## config.mk

```make
export PLATFORM = asap7
export DESIGN_NAME = axis_byte_block_packer
export DESIGN_NICKNAME = d
export VERILOG_FILES = /design/src/rtl/axis_byte_block_packer.sv
export SDC_FILE = /design/constraint.sdc
export NUM_CORES = 1
export LEC_CHECK = 0
export ABC_AREA = 1
export BUFFER_PORTS_ARGS = -buffer_cell BUFx2_ASAP7_75t_R
export CORE_ASPECT_RATIO = 0.8
export CORE_MARGIN = 2
export CORE_UTILIZATION = 40
export CORNER = WC
export CTS_BUF_LIST = BUFx8_ASAP7_75t_R
export DETAILED_ROUTE_END_ITERATION = 7
export PLACE_DENSITY_LB_ADDON = 0.12
export SYNTH_ARGS = -nofsm -noshare
export SYNTH_HDL_FRONTEND = slang
export SYNTH_SLANG_ARGS = --single-unit
```

## constraint.sdc

```tcl
# times in ps, capacitances in fF
create_clock -name aclk -period 470 [get_ports aclk]
set_input_delay 47 -clock aclk [delete_from_list [all_inputs] [get_ports aclk]]
set_output_delay 47 -clock aclk [all_outputs]
set_load 2 [all_outputs]
```

## src/rtl/axis_byte_block_packer.sv

```systemverilog
// axis_byte_block_packer: packs an 8-bit AXI-Stream byte flow into 128-bit AES blocks with zero or PKCS#7 padding.
// Ports:
//   aclk, aresetn                       clock, asynchronous active-low reset
//   s_axis_tdata/tvalid/tready/tlast    byte input stream (tlast marks last byte of a message)
//   m_axis_tdata/tvalid/tready/tlast    128-bit block output, first byte in tdata[127:120]
//   byte_idx                            bytes held in the current partial block
//   blocks_out                          blocks handed off since reset (wraps)
module axis_byte_block_packer #(
  parameter int PAD_MODE = 1,
  parameter int CNT_W    = 16
) (
  input  logic             aclk,
  input  logic             aresetn,
  input  logic [7:0]       s_axis_tdata,
  input  logic             s_axis_tvalid,
  output logic             s_axis_tready,
  input  logic             s_axis_tlast,
  output logic [127:0]     m_axis_tdata,
  output logic             m_axis_tvalid,
  input  logic             m_axis_tready,
  output logic             m_axis_tlast,
  output logic [3:0]       byte_idx,
  output logic [CNT_W-1:0] blocks_out
);
  typedef enum logic {FILL, EXTRA} state_t;
  state_t state, state_nxt;
  logic [127:0] asm_q, asm_nxt, blk, load_data;
  logic [3:0] idx_nxt;
  logic [7:0] pad_val;
  logic out_free, s_hs, load, load_last, full_last;
  assign out_free      = !m_axis_tvalid || m_axis_tready;
  assign s_axis_tready = aresetn && state == FILL && out_free;
  assign s_hs          = s_axis_tvalid && s_axis_tready;
  assign pad_val       = (PAD_MODE != 0) ? {4'd0, 4'd15 - byte_idx} : 8'd0;
  // A PKCS#7 message ending exactly on a block boundary needs a whole pad block after it.
  assign full_last     = s_axis_tlast && PAD_MODE != 0 && byte_idx == 4'd15;
  // Current block with the incoming byte merged in; on tlast every later position takes the pad byte.
  always_comb begin
    blk = asm_q;
    for (int p = 0; p < 16; p++) begin
      if (4'(p) == byte_idx)
        blk[127-8*p -: 8] = s_axis_tdata;
      else if (4'(p) > byte_idx && s_axis_tlast)
        blk[127-8*p -: 8] = pad_val;
    end
  end
  always_comb begin
    state_nxt = state;
    load      = 1'b0;
    load_data = blk;
    load_last = 1'b0;
    idx_nxt   = byte_idx;
    asm_nxt   = asm_q;
    if (state == EXTRA) begin
      if (out_free) begin
        load      = 1'b1;
        load_data = {16{8'h10}};
        load_last = 1'b1;
        state_nxt = FILL;
      end
    end else if (s_hs) begin
      if (s_axis_tlast || byte_idx == 4'd15) begin
        load      = 1'b1;
        load_last = s_axis_tlast && !full_last;
        idx_nxt   = 4'd0;
        asm_nxt   = '0;
        state_nxt = full_last ? EXTRA : FILL;
      end else begin
        asm_nxt = blk;
        idx_nxt = byte_idx + 4'd1;
      end
    end
  end
  always_ff @(posedge aclk or negedge aresetn) begin
    if (!aresetn) state <= FILL;
    else          state <= state_nxt;
  end
  always_ff @(posedge aclk or negedge aresetn) begin
    if (!aresetn) begin
      byte_idx      <= '0;
      asm_q         <= '0;
      m_axis_tdata  <= '0;
      m_axis_tvalid <= 1'b0;
      m_axis_tlast  <= 1'b0;
      blocks_out    <= '0;
    end else begin
      byte_idx <= idx_nxt;
      asm_q    <= asm_nxt;
      if (m_axis_tvalid && m_axis_tready) blocks_out <= blocks_out + CNT_W'(1);
      if (load) begin
        m_axis_tdata  <= load_data;
        m_axis_tlast  <= load_last;
        m_axis_tvalid <= 1'b1;
      end else if (m_axis_tready) begin
        m_axis_tvalid <= 1'b0;
      end
    end
  end
endmodule

```

==> results of run 1 <==
[logic make-up (layout without fill, tap and decap cells)]
group	count (synthesis)	count (layout)	share of synthesized area
flip-flops	279	279	0.499
AND/OR/NAND/NOR	318	318	0.136
AO/OA/AOI/OAI	468	468	0.272
buffers and inverters	324	592	0.0838
other	1	279	0.000206
XOR/XNOR	12	12	0.00907
[repair_timing]
item	in CTS	in global routing
endpoints found under the setup margin	30	129
hold buffers	6	0
gates resized for setup	10	23
endpoints found under the hold margin	17	0
setup buffers	3	0
[sequential cells by signal, summed over array words and instances (netlist names)]
name and flops:
asm_q 128, m_axis_tlast 1, byte_idx 4, state 1
m_axis_tvalid 1, blocks_out 16, m_axis_tdata 128
[cell type report]
cell class	count	area [um2]	area share
Multi-Input combinational cell	798	89.2	0.348
Clock buffer	42	7.35	0.0287
Timing Repair Buffer	292	24.4	0.0953
Inverter	245	11.0	0.0431
Sequential cell	279	106	0.413
Tap cell	188	5.48	0.0214
Clock inverter	13	0.642	0.00251
Tie cell	279	12.2	0.0477
[stage by stage]
stage / setup TNS, ps / worst slack, ps / hold slack, ps / total power, uW / cells
after floorplan: 0 / 5.45 / 18.8 / 1020 / 1680
after global placement: -1.89 / -1.89 / 52.3 / 1200 / 2072
after detailed placement: -28.6 / -5.16 / 53.1 / 1200 / 2072
after CTS: 0 / 3.49 / 1.67 / 1640 / 2136
after global routing: -1.91 / -1.06 / 3.12 / 1700 / 2136
final: 0 / 6.54 / 8.01 / 1630 / 2136
[per-layer routing]
| layer | track usage | vias to the layer above | routed length, um |
|---|---|---|---|
| M2 | 0.229 | 8942 | 2290 |
| M7 | 0 | - | 0 |
| M1 | - | 5374 | - |
| M3 | 0.165 | 982 | 2550 |
| M6 | 0 | 0 | 2 |
| M4 | 0.0306 | 178 | 614 |
| M5 | 0.0204 | 4 | 174 |
[worst register-to-register path: stages (launching register included)]
cell,delay (ps)
DFFASRHQNx1,104
INVx3,23
NAND2x2,24
AND3x4,45
NAND2x2,43
BUFx2,114
NAND2x1,55
OAI21x1,21
[power by group]
group          switching, uW  leakage, uW  internal (uW)
clock                    196        0.145            240
combinational            360         1.81            228
sequential              68.0        0.579            540
[cells in the final DEF (no fill, tap or decap), types with 5 or more instances in the layout]
| master | synthesis | final |
|---|---|---|
| NOR2x2 | 6 | 9 |
| AO21x1 | 88 | 87 |
| NAND2x2 | 3 | 6 |
| BUFx5 | 0 | 5 |
| BUFx8 | 0 | 44 |
| DFFASRHQNx1 | 279 | 279 |
| AND2x2 | 15 | 14 |
| AOI22x1 | 45 | 45 |
| OA21x2 | 16 | 16 |
| INVx1 | 235 | 239 |
| BUFx2 | 42 | 232 |
| AOI21x1 | 22 | 22 |
| OAI21x1 | 139 | 139 |
| OA22x2 | 6 | 6 |
| NOR2x1 | 119 | 116 |
| OAI22x1 | 142 | 142 |
| AOI211x1 | 5 | 5 |
| INVx2 | 7 | 15 |
| NAND3x1 | 5 | 5 |
| TIEHIx1 | 1 | 279 |
| BUFx3 | 27 | 26 |
| NAND2x1 | 150 | 147 |
| AND3x1 | 13 | 12 |
| BUFx6f | 4 | 24 |
| AO22x1 | 5 | 5 |
| XOR2x2 | 12 | 12 |
[worst max path at each step]
stage	startpoint	to	slack, ps	cells after the start
after global routing	m_axis_tvalid	asm_q[73]	-1	7
after CTS	byte_idx[3]	m_axis_tdata[76]	3	9
after global placement	byte_idx[3]	m_axis_tdata[60]	-2	9
after detailed placement	byte_idx[0]	asm_q[101]	-5	7
after floorplan	byte_idx[1]	asm_q[104]	5	7
final	m_axis_tvalid	asm_q[73]	7	7
==> out/results.ini, run 1 <==
[routing]
avgRoutedWirePerCell_um = 2.63
vias_per_cell = 7.25
antenna_left = 0
route.detailed.drc = 0
via_count = 15500
drt_wl_total_mm = 5.63
drt-pass1-iter-count = 4
drt_iter0_markers = 309

[floorplanning]
num_rows = 75
die_y_um = 24.6
core_um2 = 519
die_area_um2 = 732
start_util = 0.408
boundaryPins = 164
die_x_um = 29.7

[logic_synthesis]
yosys.area.top_type = DFFASRHQNx1
synth_area_leaders = DFFASRHQNx1 50%, OAI22x1 9.8%, OAI21x1 7.6%
synth-async-reset-ratio = 1.00
yosysUniqueCellTypes = 31
ys_warn_count = 1
yosysTopAreaCellShare = 0.499
ys_ff_latch = 279
seq_area_frac_synth = 0.499
synth_commonest_cells = 279 x DFFASRHQNx1, 235 x INVx1, 150 x NAND2x1, 142 x OAI22x1, 139 x OAI21x1
synth_cells = 1402
ys.flop_type = DFFASRHQNx1
synth_area_per_cell_um2 = 0.151
netlist_area_um2 = 212
yosysMostFrequentCell = DFFASRHQNx1

[run_status]
status = complete, no violations

[hold_path]
hold_depth = 3
min_to = asm_q[108]
holdCritStartpoint = s_axis_tdata[4]
hp-class = input port to register

[timing]
drv_slew = 0
worst_clock_skew_ps = 8.04
setup_viol = 0
worst_pin_slew_ps = 259
worst_slew_margin_rel = 0.191
fin_crit_sh = 0.986
fin_crit_ps = 463
fmax_ghz = 2.16
grt_setup_unrepaired = true
hold_violations = 0

[critical_path]
r2r-start = m_axis_tvalid
reg2reg_depth = 7
cp-start-kind = register
arrival_ps = 544
crit_chain = INVx3 > NAND2x2 > AND3x4 > NAND2x2 > BUFx2 > NAND2x1 > OAI21x1
required_ps = 551
crit_type = register to register
path_common_cell = NAND2x2
critPathTopFamily = simple AND/OR/NAND/NOR gates
slowest_stage = BUFx2
r2r_slack_ps = 7
crit_fanout = 20
critPathMaxStageDelay_ps = 113
crit_buf_inv = 2
cp-end-kind = register
r2r_end = asm_q[73]

[layout]
final_util = 0.493
nets = 1945
antenna_cells = 0
fin_area_um2 = 256
syn_to_final_growth_pct = 20.7
num-fill-cells = 2825
layout-drive-gt1-share = 0.216

[clocking]
cts_root_buffer = BUFx8
htreeDepth = 2
insertion_delay_ps = 118
cts_tree = built
numCtsBuffers = 37
clockBufferDepth = 3
cts.sinks = 279
path_clk_slew_ps = 22

[global_route]
grt_max_degree = 79
grt_pass1_vias = 13400
grt_use_total = 0.0903
overflow = 0
grt_pass1_wl_mm = 8.37

[pwr]
p_leak_uw = 2.53
vdd_drop_max_mv = 1.91
power_density_nw_per_um2 = 6380

[place]
dpl_cell_area_um2 = 246
place_congestion = 0.588
port_buffers = 163
hpwl_mm = 4.12

[run]
max_cap_viol_count = 0

Note: power is estimated with default switching activity, not from simulation.
==> inputs of run 2 (changes only) <==
- MAX_ROUTING_LAYER: default -> M5
- clock period: 470 -> 600 ps (I/O delays scaled with it)
==> run 2 against run 1 <==
  * Sequential cell count unchanged
  * Routed wire length fell by 1.6%
  * Largest power group unchanged
  * Critical path depth unchanged
  * Die area did not move
  * Count of clock-buffer cells in the layout increased by 9
  * Largest cell class unchanged
  * Global-route usage up 2.6 points
  * Power is 20% lower
==> out/results.ini, run 2 (synthesis gave the netlist of run 1 again) <==
[run_status]
status = complete, no violations

[layout]
syn_to_final_growth_pct = 17.8
final_cell_mix = 279 x DFFASRHQNx1, 279 x TIEHIx1, 246 x INVx1
seqCellArea_um2 = 106  ; unchanged
antenna_cells = 0  ; unchanged
nets = 1875  ; -3.6%
layout-drive-gt1-share = 0.182  ; -0.0334
multiInputGateArea_um2 = 88.5  ; -0.75%
fin_area_um2 = 250  ; -2.5%
num-fill-cells = 2869  ; +1.6%
largestRegisters = asm_q (128), m_axis_tdata (128), blocks_out (16)
final_util = 0.481  ; -0.0121

[floorplanning]
core_um2 = 519  ; unchanged
die_x_um = 29.7  ; unchanged
start_util = 0.408  ; unchanged
die_y_um = 24.6  ; unchanged
die_area_um2 = 732  ; unchanged
boundaryPins = 164  ; unchanged
num_rows = 75  ; unchanged

[place]
hpwl_mm = 3.94  ; -4.2%
port_buffers = 163  ; unchanged
place_congestion = 0.631  ; +7.4%
dpl_cell_area_um2 = 240  ; -2.5%

[hold_path]
hp-class = input port to register
hold_depth = 3  ; unchanged

[routing]
via_count = 15000  ; -3.1%
drt_iter0_markers = 347  ; +12%
route.detailed.drc = 0  ; unchanged
m4WireLength_um = 592  ; -3.6%
maxUsedRoutingLayer = M5
antenna_left = 0  ; unchanged
avgRoutedWirePerCell_um = 2.67  ; +1.2%
wl_m3_mm = 2.50  ; -1.9%
drt_wl_total_mm = 5.54  ; -1.6%
wl_m2_mm = 2.28  ; -0.57%
vias_per_cell = 7.22  ; -0.33%
drt-pass1-iter-count = 4  ; unchanged

[global_route]
grt_max_degree = 74  ; -6.3%
grt_use_total = 0.117  ; +0.0264
grt_pass1_vias = 13300  ; -0.46%
overflow = 0  ; unchanged
grt_pass1_wl_mm = 8.29  ; -0.88%

[clocking]
cts.sinks = 279  ; unchanged
htreeDepth = 2  ; unchanged
numCtsBuffers = 37  ; unchanged
clockBufferDepth = 3  ; unchanged
cts_root_buffer = BUFx8
path_clk_slew_ps = 21  ; about the same
insertion_delay_ps = 119  ; about the same
cts_tree = built

[critical_path]
reg2reg_depth = 7  ; unchanged
crit_chain = NOR2x2 > AO21x1 > INVx1 > OAI21x1 > BUFx6f > NOR2x1 > NOR2x1
arrival_ps = 668  ; +123 ps
required_ps = 690  ; +140 ps
crit_type = register to register
crit_fanout = 28  ; +40%
cp-start-kind = register
cp-end-kind = register
slowest_stage = DFFASRHQNx1
path_common_cell = NOR2x1
critPathMaxStageDelay_ps = 149  ; +36 ps

[timing]
grt_setup_unrepaired = false
drv_slew = 0  ; unchanged
worst_clock_skew_ps = 8.43  ; +0.385 ps
fin_setup_tns_ps = 0  ; unchanged
worst_pin_slew_ps = 229  ; -30.4 ps
fmax_ghz = 1.73  ; -20%
worst_slew_margin_rel = 0.286  ; +0.0949
whs_ps = 11.9  ; +3.85 ps
setup_viol = 0  ; unchanged
fin_crit_sh = 0.962  ; -0.0240
hold_violations = 0  ; unchanged
fin_crit_ps = 577  ; +114 ps

[pwr]
vdd_drop_max_mv = 1.60  ; -16%
power_frac_seq = 0.366  ; -0.006
p_int_uw = 813  ; -19%
clkPwrFrac = 0.296  ; +0.029
power_density_nw_per_um2 = 5220  ; -18%
switching_share = 0.375  ; -0.00694
combPwrFrac = 0.338  ; -0.023
p_leak_uw = 2.38  ; -6.0%
p_switching_uw = 489  ; -22%

[run]
max_cap_viol_count = 0  ; unchanged

[run 2: cell count changes in the layout (fill, tap and decap cells not counted), sizes merged]
cell / before / now
BUF: 334 / 273
INV: 258 / 259
[run 2: through the flow]
stage               total power (uW)  setup slack [ps]  std cells
floorplan                        800               135       1680
finish                          1300              22.7       2076
global route                    1360              8.12       2076
CTS                             1320              36.1       2076
global placement                 926              40.5       2008
detailed placement               927              35.4       2008
[run 2: power by group through the flow]
stage | logic [uW] | registers (uW) | clock network [uW]
2_1_floorplan | 325 | 475 | 0
3_3_place_gp | 442 | 484 | 0
3_5_place_dp | 443 | 484 | 0
4_1_cts | 446 | 478 | 392
5_1_grt | 468 | 482 | 409
6_report | 441 | 477 | 386
[run 2: final timing paths]
kind | startpoint | endpoint | slack [ps]
setup / recovery | byte_idx[2] | m_axis_tdata[60] | 23
hold / removal | s_axis_tdata[0] | asm_q[112] | 12
setup reg to reg | byte_idx[2] | m_axis_tdata[60] | 23
hold reg to reg | asm_q[26] | asm_q[26] | 82
max in group asynchronous | aresetn | asm_q[23] | 344
min in group asynchronous | aresetn | m_axis_tdata[0] | 24
[run 2: what timing repair did]
action	4_1_cts	5_1_grt
resized for setup	0	0
endpoints found under the hold margin	36	0
hold buffers	3	0
setup buffers	0	0
[run 2: per-layer routing]
metal,GRT usage,vias up
M3,0.164,943
M4,0.0316,179
M2,0.225,8628
M1,-,5245
M5,0.0196,0
M6,-,0
M7,-,-
[run 2: critical path, delay by kind of cell, from the launching register on]
| family | cells | cell delay, ps |
|---|---|---|
| flops | 1 | 149 |
| simple gates | 3 | 81 |
| compound gates | 2 | 157 |
| buf+inv | 2 | 137 |
[run 2: area by class of cell]
cell class                 count  area share
sequential                   279       0.423
multi-input combinational    798       0.354
timing repair buffer         222      0.0691
tie                          279      0.0489
inverter                     245      0.0440
clock buffer                  51      0.0357
tap                          188      0.0219
clock inverter                14     0.00269
